--- src/rtl/rr_arbiter_8ch_32b.sv ---
// Round-robin arbiter sharing one 32-bit valid/ready output among 8 requesters.
// Optional feature macro ARB_BURST_EN: hold a grant for up to MAX_BURST back-to-back transfers.

module mux_8to1_32b (
  input  logic [255:0] data,
  input  logic [2:0]   sel,
  output logic [31:0]  y
);
  assign y = data[{sel, 5'd0} +: 32];
endmodule

module rr_arbiter_8ch_32b #(
  parameter int CNT_W     = 16,
  parameter int MAX_BURST = 4
) (
  input  logic             clock,
  input  logic             reset_n,
  input  logic [7:0]       req_valid,
  input  logic [255:0]     req_data,
  output logic [7:0]       req_ready,
  output logic             out_valid,
  input  logic             out_ready,
  output logic [31:0]      out_data,
  output logic [2:0]       sel,
  output logic [CNT_W-1:0] xfer_cnt
);

  typedef enum logic {IDLE, GRANT} state_t;

  state_t     state;
  logic [2:0] ptr;
  logic [2:0] next_ptr;
  logic       xfer;
  logic       burst_more;

  // First valid requester scanning p, p+1, ... with 3-bit wraparound.
  function automatic logic [2:0] rr_pick(input logic [7:0] v, input logic [2:0] p);
    logic [2:0] idx;
    logic       found;
    rr_pick = p;
    found   = 1'b0;
    for (int i = 0; i < 8; i++) begin
      idx = p + 3'(i);
      if (!found && v[idx]) begin
        rr_pick = idx;
        found   = 1'b1;
      end
    end
  endfunction

  mux_8to1_32b u_mux (
    .data (req_data),
    .sel  (sel),
    .y    (out_data)
  );

  assign out_valid = (state == GRANT) && req_valid[sel];
  assign req_ready = ((state == GRANT) && out_ready) ? (8'd1 << sel) : 8'd0;
  assign xfer      = out_valid && out_ready;
  assign next_ptr  = sel + 3'd1;

`ifdef ARB_BURST_EN
  localparam int BURST_W = $clog2(MAX_BURST) + 1;

  logic [BURST_W-1:0] burst_cnt;

  assign burst_more = (32'(burst_cnt) + 32'd1) < 32'(MAX_BURST);
`else
  logic unused_max_burst;

  assign burst_more       = 1'b0;
  assign unused_max_burst = (MAX_BURST > 0);
`endif

  // NOTE: sequential state uses non-blocking (<=) so every register samples
  // pre-edge values; blocking here would create order-dependent races.
  always_ff @(posedge clock) begin
    if (!reset_n) begin
      state    <= IDLE;
      sel      <= '0;
      ptr      <= '0;
      xfer_cnt <= '0;
`ifdef ARB_BURST_EN
      burst_cnt <= '0;
`endif
    end else begin
      if (xfer) xfer_cnt <= xfer_cnt + CNT_W'(1);

      case (state)
        IDLE: begin
          if (|req_valid) begin
            sel   <= rr_pick(req_valid, ptr);
            state <= GRANT;
          end
        end
        GRANT: begin
          if (!req_valid[sel]) begin
            // Granted requester withdrew: give up the grant, pointer untouched.
            state <= IDLE;
`ifdef ARB_BURST_EN
            burst_cnt <= '0;
`endif
          end else if (out_ready) begin
            if (burst_more) begin
`ifdef ARB_BURST_EN
              burst_cnt <= burst_cnt + BURST_W'(1);
`endif
            end else begin
              // Re-arbitrate with the just-served requester at lowest priority.
              ptr <= next_ptr;
              sel <= rr_pick(req_valid, next_ptr);
`ifdef ARB_BURST_EN
              burst_cnt <= '0;
`endif
            end
          end
        end
        default: state <= IDLE;
      endcase
    end
  end

endmodule
--- config.mk ---
export PLATFORM = asap7
export DESIGN_NAME = rr_arbiter_8ch_32b
export DESIGN_NICKNAME = d
export VERILOG_FILES = /design/src/rtl/rr_arbiter_8ch_32b.sv
export SDC_FILE = /design/constraint.sdc
export NUM_CORES = 1
export LEC_CHECK = 0
export ABC_CLOCK_PERIOD_IN_PS = 397
export BUFFER_PORTS_ARGS = -buffer_cell BUFx2_ASAP7_75t_R
export CAP_MARGIN = 10
export CORE_UTILIZATION = 43
export CORNER = TC
export DETAILED_ROUTE_END_ITERATION = 6
export PLACE_DENSITY = 0.8
export SYNTH_ARGS = -nofsm -noshare
export SYNTH_HDL_FRONTEND = slang
export SYNTH_SLANG_ARGS = --single-unit
--- constraint.sdc ---
# times in ps, capacitances in fF
create_clock -name clock -period 397 [get_ports clock]
set_input_delay 19.85 -clock clock [delete_from_list [all_inputs] [get_ports clock]]
set_output_delay 19.85 -clock clock [all_outputs]
set_load 10 [all_outputs]
# After elaboration in Yosys (flattened, before gate mapping)
# Index checks and enable logic that the tools add are counted.
# word_totals
register_bits	23
inputBits	267
out_inout_bits	60
wordCells	196
# classes
add_sub_neg	16
magnitude_cmp	17
eq_ne	3
n_shift	2
mux	119
bitwise	1
reduce_logical	34
# op_table
operator	count
$shiftx 256x9->32	1
$mux 1	82
$lt 3x4->1 const B	17
$bmux 1 s3	17
$mux 3	17
$add 3x3->3 const B	8
$logic_and 1x1->1	17
$add 16x1->16 const B	1
$logic_not 1->1	14
$add 3x2->3 const B	4
$add 3x1->3 const B	3
$mux 8	1
$reduce_or 8->1	1
$shl 1x3->8 const A	1
$pmux 3 s2	1
$reduce_and 3->1	2
$ne 2x2->1 const B	2
$ne 2x1->1 const B	1
$pmux 1 s2	1
$not 1->1	1

# Depth between registers and ports, before layout
# Gate-level depths: netlist of the first run.
# depth
depth_word	56
mapped_depth	12
mapped_depth_nobuf	9

# Hierarchy
# From an unflattened synthesis of the first run, not the netlist that was laid out.
# hier_totals
cells_unflattened	768
area_unflattened_um2	80.569
# modules_own_cells
module	instances	cells_per_inst	area_each_um2	seq_area_each_um2
rr_arbiter_8ch_32b	1	370	40.372	6.707
mux_8to1_32b	1	398	40.197	0.000

# Worst setup path after synthesis of the first run
# Ideal clock, no wire load.
# synth_timing
path_kind	reg-to-reg
start	register sel[1]
end	register xfer_cnt[15]
setup_time_ps	14.9
t_arrival_ps	384.1
required_ps	382.1
setup_slack_ps	-2.0
path_stages_with_launch	10
n_path_buf	1
synth_period_minus_slack_ps	399.0
cell_sequence	DFFHQNx1 BUFx2 OA211x2 OR3x1 AO211x2 OR5x1 OR5x1 NOR2x1 XNOR2x1 AND2x4
# synth_between
elab_chain_cells	4
# synth_rtl
element	line_no	rtl
start, declared	24	output logic [2:0] sel,
start signal, assigned	92	sel <= rr_pick(req_valid, ptr);
start signal, assigned	111	sel <= rr_pick(req_valid, next_ptr);
$bmux 1 s3	57	assign out_valid = (state == GRANT) && req_valid[sel];
$mux 1 (implied by the code)	57	
$logic_and 1x1->1	57	
$logic_and 1x1->1	59	assign xfer = out_valid && out_ready;
end signal, assigned	87	if (xfer) xfer_cnt <= xfer_cnt + CNT_W'(1);
end, declared	25	output logic [CNT_W-1:0] xfer_cnt
# No other way between the ends. The select of a mux whose other input is x is not followed.
# A chain may end at the register's enable or synchronous reset.

# Final worst setup path of the first run
# layout_timing
start	register sel[0]
end	register sel[1]
# layout_between
elab_chain_cells	56
elab_cells_between_ends	87
cone_classes	8 x add/sub; 1 x eq/ne; 63 x mux; 15 x reduce/logical
# layout_rtl
element	line_no	rtl
$add 3x1->3	60	assign next_ptr = sel + 3'd1;
$bmux 1 s3	44	if (!found && v[idx]) begin
$mux 1 (implied by the code)	44	
$mux 1	44	
$mux 1	103	end else if (out_ready) begin
$mux 1	97	if (!req_valid[sel]) begin
$mux 1	89	case (state)
$mux 1	78	if (!reset_n) begin
(+40 left out)	-	
$mux 1	89	
$mux 1	78	
$logic_not 1->1	44	
$logic_and 1x1->1	44	
$mux 3	44	
$mux 3	103	
$mux 3	97	
$pmux 3 s2	89	
# Several ways; a longest one is shown, not always the timed one. The select of a mux whose other input is x is not followed.

==> results of run 1 <==
==> synth_stat cells, types with 7 or more instances <==
cell / instances
INVx1: 36
AOI211x1: 7
NOR3x1: 10
NAND2x1: 38
OR2x2: 17
NOR2x1: 12
AND4x1: 9
AO222x2: 38
OAI21x1: 14
AO221x1: 14
OA211x2: 37
AND2x2: 104
DFFHQNx1: 23
OR3x1: 28
AO21x1: 122
BUFx2: 58
AND3x1: 14
AO22x1: 13
AO32x1: 14
XNOR2x2: 15
OA21x2: 29
==> registers in the layout (all words and copies together) (netlist names) <==
name / flops
sel: 3
xfer_cnt: 16
ptr: 3
state: 1
==> kinds of logic (layout without fill, tap and decap cells) <==
family | after synthesis | in the layout
AOI/OAI and AO/OA | 301 | 301
DFF | 23 | 23
and+or+nand+nor | 244 | 244
xor gates and xnor gates | 19 | 19
buffers and inverters | 101 | 432
==> cell type report <==
| class | instances | area [µm²] |
|---|---|---|
| fill | 942 | 64.40 |
| multi-input combinational | 564 | 60.92 |
| timing repair buffer | 392 | 32.32 |
| sequential | 23 | 6.736 |
| tap | 96 | 2.799 |
| inverter | 36 | 1.677 |
| clock buffer | 4 | 0.5103 |
==> routing by layer <==
metal	vias to the layer above	part of all wire [%]	global-route usage (%)
M1	3254	-	-
M2	4266	31	30.72
M3	878	42	25.40
M4	189	19	5.146
M5	2	7.5	4.923
M6	0	0	0
M7	-	0	0
==> worst paths after layout <==
check	to	slack, ps	cells past startpoint
hold / removal	xfer_cnt[13]	10	2
setup reg to reg	sel[1]	-9	11
hold reg to reg	xfer_cnt[14]	59	1
setup / recovery	sel[1]	-9	11
==> where the power goes <==
part	switching [mW]	internal (mW)
combinational	0.888	0.775
clock	0.0215	0.0243
sequential	0.00821	0.0810
total	0.918	0.880
==> through the flow <==
stage,hold slack (ps),instances
after floorplan,35.79,688
after global placement,57.93,1102
after detailed placement,60.12,1102
after CTS,10.13,1112
after global routing,11.27,1115
final,10.28,1115
==> timing repair <==
action | in CTS | in global routing
cloned | 3 | 0
pin swaps | 10 | 7
setup buffers | 3 | 3
resized for setup | 38 | 36
endpoints found under the setup margin | 37 | 37
==> run metrics, run 1 <==
largest family of logic cells by synthesized area=compound AO/OA/AOI/OAI gates; synth top area cells=AO21x1 (14%), AND2x2 (12%), DFFHQNx1 (9.1%); Final ANT Viol Nets=0; worst-case clock buffer depth=2; Reg2Reg Launch Point=sel[0]; Die Y=15.12 µm; Final WS setup=-8.783 ps; most frequent cells in the layout=BUFx2 (302), AO21x1 (122), AND2x2 (103); largest fanout on the critical path=7; fin crit share=102.2%; post-synthesis xor/xnor area fraction=4.174%; total of max-cap violations=0; CTS buffer count=3; setup TNS=-20.04 ps; Sinks on Clock Net=23; Worst Setup SP=sel[0]; root buf cell=BUFx4; # rows=48; Worst Skew=2.772 ps; Fmax=2464 MHz; Hold WC Path Type=in -> reg; CP delay by family, top=compound AO/OA/AOI/OAI gates; vias post-DR=8,589; Cell Area, Synth=74.05 µm²; vias in the first global route=7,817; first-pass iteration count of the detailed router=4; M3 wire len=1157 µm; M4 Wirelength=508 µm; HPWL Detailed=2247 µm; hold buffers post-CTS=0; crit start category=flop; critical path class=reg -> reg; grt total ovfl=0; Slew Limit Fails=0; number of port buffers=326; WL final=2732 µm; placed inst area=101.5 µm²; Peak VDD IR=4.202 mV; Routed wire per std cell=2.450 µm; DIE WIDTH=15.12 µm; io pins=327; worst skew pair latency=54 ps; GP Congestion=0.6293; post-synthesis sequential area ratio=9.057%; final count of hold timing violations=0; CP Capture Type=flop; Distinct cells, synth=38; CORE AREA=169.4 µm²; WP data arrival=457 ps; relative slew slack=59.40%; area growth from synthesis to layout=41.74%; Total Power=1.798 mW; DRC violations left=0; critical path's most frequent cell=AO32x1; Top FF cell, synth=DFFHQNx1; largest area contributor in the netlist=AO21x1; dpl ws=-17.12 ps; Final Setup Violations=5; largest net degree at the start of global routing=64; WL M2=860 µm; Simple-Gate Fraction of Synth Area=30.48%; RSZ-0062 raised after global routing=yes; hold path startpoint=reset_n; global-route wire length before repair=4016 µm; Required @ worst endpoint=448 ps; CTS H-tree lvls=1; adder-cell share of the synthesized area=0%; Pleak=97.09 nW; Initial Utilization=43.72%; Finished Cell Area=105.0 µm²; Total GRT Usage=13.57%; Final nets=1,287; Power per Cell Area=17,130 nW/µm²; Iter 0 DRT Violations=284; Post-Syn Nets=955; Synth Instances=688; Worst-Margin Slew=129.9 ps; Post-synth ARST share=0%; synth warn=1; synthesized area per cell=0.1076 µm²; ANT cells=0; CTS tree=built; Buf/Inv on CP=2; fraction of layout cells with a size suffix above 1=63.98%; compound-gate portion of the synthesized area=47.43%; fin util=61.97%; outcome=finished, violations left; crit-path max cell delay=84 ps; Die Area=228.7 µm²; failing checks=negative setup slack; minimum clock period=405.8 ps; most common cell after layout, fill and taps aside=BUFx2; critical-path cell list=BUFx6f > NAND2x1 > BUFx3 > OA211x2 > OR3x1 > AND4x2 > AO211x2 > XNOR2x2 > AO32x1 > AO32x1 > AO21x1; slowest CP cell=DFFHQNx3; Via-to-Cell Ratio=7.703; FF+latch count, synth=23; Clock transition at path regs=24 ps; Synth top area share=14.41%
Power figures use the tool's default switching activity.
==> run 2: changes to the inputs <==
--- a/config.mk
+++ b/config.mk
@@ -11,7 +11,7 @@
 export CORE_UTILIZATION = 43
 export CORNER = TC
 export DETAILED_ROUTE_END_ITERATION = 6
-export PLACE_DENSITY = 0.8
+export PLACE_DENSITY_LB_ADDON = 0.12
 export SYNTH_ARGS = -nofsm -noshare
 export SYNTH_HDL_FRONTEND = slang
 export SYNTH_SLANG_ARGS = --single-unit
==> run metrics, run 2 (synthesis gave the netlist of run 1 again) <==
Sinks on Clock Net=23; Total GRT Usage=13.90%; DP Cell Count=1,106; Initial Utilization=43.72%; Peak VDD IR=4.755 mV; global-route wire length before repair=4094 µm; vias post-DR=8,533; Routed wire per std cell=2.528 µm; fin crit share=101.4%; Slew Limit Fails=0; WL final=2844 µm; fraction of layout cells with a size suffix above 1=64.43%; io pins=327; most frequent cells in the layout=BUFx2 (310), AO21x1 (122), AND2x2 (103); critical-path cell list=INVx2 > BUFx3 > AO222x2 > AND2x2 > AO21x1 > BUFx6f; CTS H-tree lvls=1; crit-path max cell delay=79 ps; DIE WIDTH=15.12 µm; Iter 0 DRT Violations=259; CORE AREA=169.4 µm²; worst-case clock buffer depth=2; final count of hold timing violations=0; first-pass iteration count of the detailed router=4; RSZ-0062 raised after global routing=yes; Finished Layout Cells=1,125; # rows=48; Pleak=98.32 nW; HPWL Detailed=2313 µm; area growth from synthesis to layout=42.59%; GP Congestion=0.6223; ANT cells=0; CP Capture Type=primary output; biggest regs=xfer_cnt (16), ptr (3), sel (3); Final ANT Viol Nets=0; most common cell after layout, fill and taps aside=BUFx2; Clock transition at path regs=28 ps; CTS buffer count=3; relative slew slack=43.59%; Die Area=228.7 µm²; Final Setup Violations=6; Worst Skew=4.375 ps; max reg flops=16; largest net degree at the start of global routing=65; Final nets=1,297; Via-to-Cell Ratio=7.585; Worst-Margin Slew=180.5 ps; slowest CP cell=AO222x2; WP data arrival=383 ps; CTS tree=built; failing checks=negative setup slack; setup TNS=-18.74 ps; root buf cell=BUFx4; DRC violations left=0; hold buffers post-CTS=0; crit start category=flop; total of max-cap violations=0; Required @ worst endpoint=377 ps; Power per Cell Area=16,940 nW/µm²; Hold WC Path Type=in -> reg; worst skew pair latency=55 ps; number of port buffers=326; Fmax=2483 MHz; Die Y=15.12 µm; critical path class=reg -> out; vias in the first global route=7,632; outcome=finished, violations left; Final WS setup=-5.671 ps; largest register by flop count=xfer_cnt; largest fanout on the critical path=57; minimum clock period=402.7 ps; grt total ovfl=0
==> run 2: changes by cell type in the layout (fill, tap and decap cells not counted), sizes merged <==
cell  change
BUF      +10
==> run 2: routing by layer <==
layer	vias to the layer above	GRT usage [%]	routed length, µm
M1	3275	-	-
M2	4325	30.81	950
M3	746	25.46	1181
M4	187	6.324	488
M5	0	5.482	223
M6	0	0	0
M7	-	0	0
==> run 2: worst max-delay path, delay by kind of cell (launching register included) <==
family | cells | cell delay (ps)
AND/OR/NAND/NOR | 1 | 22
flip-flops | 1 | 72
buffers and inverters | 3 | 90
AO/OA/AOI/OAI | 2 | 103
==> run 2: area by class of cell <==
class | count | area [µm²]
Sequential cell | 23 | 6.736
Fill cell | 1028 | 63.77
Multi-Input combinational cell | 564 | 60.92
Inverter | 36 | 1.677
Tap cell | 96 | 2.799
Timing Repair Buffer | 402 | 32.95
Clock buffer | 4 | 0.5103
==> run 2: final timing paths <==
check,slack [ps],endpoint,from,depth (start not counted)
min reg2reg,60,xfer_cnt[14],xfer_cnt[14],1
min,8,xfer_cnt[8],reset_n,2
max reg2reg,0.9,sel[1],sel[0],11
max,-6,out_data[25],sel[1],6
==> run 2: power by group <==
group | switching [mW] | total [mW] | internal, mW
clock network | 0.0228 | 0.0471 | 0.0243
logic | 0.881 | 1.65 | 0.772
registers | 0.00805 | 0.0891 | 0.0810
==> run 2: what timing repair did <==
action                                  CTS  global route
resized for setup                        45            35
endpoints found under the setup margin   35            36
cloned                                    1             3
pin swaps                                 4            19
setup buffers                             0            11
==> run 2: metrics by stage <==
stage / power, mW / area, µm² / util (%) / hold slack (ps) / setup slack [ps]
finish: 1.789 / 105.6 / 62.34 / 8.493 / -5.671
CTS: 1.720 / 103.3 / 61.02 / 9.646 / -1.182
global placement: 1.627 / 101.6 / 60.00 / 60.18 / 0.8012
global route: 1.839 / 105.6 / 62.34 / 10.31 / -5.821
detailed placement: 1.629 / 101.6 / 60.00 / 60.30 / -5.432
floorplan: 1.355 / 74.07 / - / 35.79 / 3.566
==> run 3: changes to the inputs <==
--- a/config.mk
+++ b/config.mk
@@ -5,10 +5,11 @@
 export SDC_FILE = /design/constraint.sdc
 export NUM_CORES = 1
 export LEC_CHECK = 0
-export ABC_CLOCK_PERIOD_IN_PS = 397
+export ABC_CLOCK_PERIOD_IN_PS = 475
 export BUFFER_PORTS_ARGS = -buffer_cell BUFx2_ASAP7_75t_R
 export CAP_MARGIN = 10
-export CORE_UTILIZATION = 43
+export CORE_MARGIN = 0.5
+export CORE_UTILIZATION = 51
 export CORNER = TC
 export DETAILED_ROUTE_END_ITERATION = 6
 export PLACE_DENSITY_LB_ADDON = 0.12
==> constraint.sdc (replaced) <==
# times in ps, capacitances in fF
create_clock -name clock -period 475 [get_ports clock]
set_input_delay 23.75 -clock clock [delete_from_list [all_inputs] [get_ports clock]]
set_output_delay 23.75 -clock clock [all_outputs]
set_load 10 [all_outputs]
==> run metrics, run 3 (synthesis gave the netlist of run 1 again) <==
relative slew slack=52.92%; sw power=0.7263 mW; Combinational Power Share=91.3%; setup TNS=0 ps; Final Setup Violations=0; Final WS setup=13.48 ps; clock share of power=2.9%; biggest regs=xfer_cnt (16), ptr (3), sel (3); Max Used Layer=M5; GP Congestion=0.6630; Slew Limit Fails=0; Hold WC Path Type=in -> reg; Seq pwr share=5.9%; critical path class=reg -> out; dpl ws=24.47 ps; Via-to-Cell Ratio=7.895; WP data arrival=438 ps; Worst-Margin Slew=150.7 ps; Routed wire per std cell=2.334 µm; CTS tree=built; Finished Cell Area=98.07 µm²; vias post-DR=8,369; Fmax=2167 MHz; most common cell after layout, fill and taps aside=BUFx2; grt total ovfl=0; total of max-cap violations=0; Peak VDD IR=3.473 mV; WL M2=809 µm; CTS H-tree lvls=1; DRC violations left=0; HPWL Detailed=1968 µm; Iter 0 DRT Violations=220; vias in the first global route=7,365; CTS buffer count=3; Final nets=1,240; worst skew pair latency=54 ps; final count of hold timing violations=0; cell internal pwr=0.6202 mW; Clock transition at path regs=27 ps; Initial Utilization=52.00%; hold_ws=14.52 ps; number of port buffers=326; placed inst area=97.48 µm²; fill cell count=865; ANT cells=0; root buf cell=BUFx4; DIE WIDTH=13.05 µm; minimum clock period=461.5 ps; crit start category=flop; WL final=2474 µm; most frequent cells in the layout=BUFx2 (326), AO21x1 (122), AND2x2 (104); global-route wire length before repair=3618 µm; largest net degree at the start of global routing=68; io pins=327; Total GRT Usage=16.68%; CORE AREA=142.4 µm²; M4 Wirelength=422 µm; outcome=complete, no violations; Pleak=84.94 nW; first-pass iteration count of the detailed router=4; largest fanout on the critical path=64; fraction of layout cells with a size suffix above 1=62.04%; fin crit share=97.16%; area growth from synthesis to layout=32.43%; CP Capture Type=primary output; # rows=44; Worst Skew=3.193 ps; RSZ-0062 raised after global routing=no; Final ANT Viol Nets=0; Die Area=170.3 µm²; sw frac=53.94%; worst-case clock buffer depth=2; largest register by flop count=xfer_cnt; Die Y=13.05 µm; Sinks on Clock Net=23; Required @ worst endpoint=451 ps; M3 wire len=1050 µm; max reg flops=16; Power per Cell Area=13,730 nW/µm²
run 3: changes by cell type in the layout (fill, tap and decap cells not counted), moves of 2 or more:
cell,before,now
BUFx4f,5,0
BUFx12f,2,0
BUFx3,59,11
BUFx10,3,1
BUFx6f,23,7
BUFx2,310,326
run 3: stage by stage:
step                std cells  total power [mW]  util, %
floorplan                 688             1.132        -
global placement         1056             1.299    68.45
detailed placement       1056             1.302    68.45
CTS                      1060             1.340    68.83
global route             1060             1.387    68.86
finish                   1060             1.347    68.86
run 3: critical path, cell delays in order, from the launching register on:
cell and delay (ps):
DFFHQNx3 101, BUFx6f 39, AND2x2 27, BUFx4 59, AO222x2 60, AND2x2 21
AO21x1 21, BUFx2 35
run 3: final timing paths:
| kind | startpoint | endpoint | slack (ps) | cells after the start |
|---|---|---|---|---|
| worst max register to register | sel[0] | sel[1] | 15 | 10 |
| worst min register to register | xfer_cnt[14] | xfer_cnt[14] | 59 | 1 |
| worst min-delay path | reset_n | xfer_cnt[13] | 15 | 2 |
| worst max-delay path | sel[0] | out_data[30] | 13 | 7 |
run 3: layout make-up:
class / instances / area [µm²] / area share [%]
flip-flops and latches: 23 / 6.736 / 6.869
multi-input cells: 564 / 60.78 / 61.98
well taps: 88 / 2.566 / 2.617
inverters: 36 / 1.618 / 1.650
clock buffers: 4 / 0.5103 / 0.5204
repair buffers: 345 / 25.85 / 26.36
run 3: routing by layer:
metal	GRT usage [%]	vias to the layer above
M1	-	3160
M3	30.72	817
M6	0	0
M4	5.662	209
M7	0	-
M5	6.209	0
M2	38.91	4183
run 3: power by group through the flow:
stage / clock network, mW / logic (mW) / registers [mW]
floorplan: 0 / 1.06 / 0.0730
global route: 0.0401 / 1.27 / 0.0796
global placement: 0 / 1.22 / 0.0810
detailed placement: 0 / 1.22 / 0.0811
finish: 0.0389 / 1.23 / 0.0789
CTS: 0.0385 / 1.22 / 0.0788
run 3: repair_timing:
action / in CTS / in global routing
gates cloned: 0 / 0
setup buffers: 0 / 0
gates resized for setup: 2 / 3
setup endpoints to repair: 10 / 13
hold buffers: 0 / 0
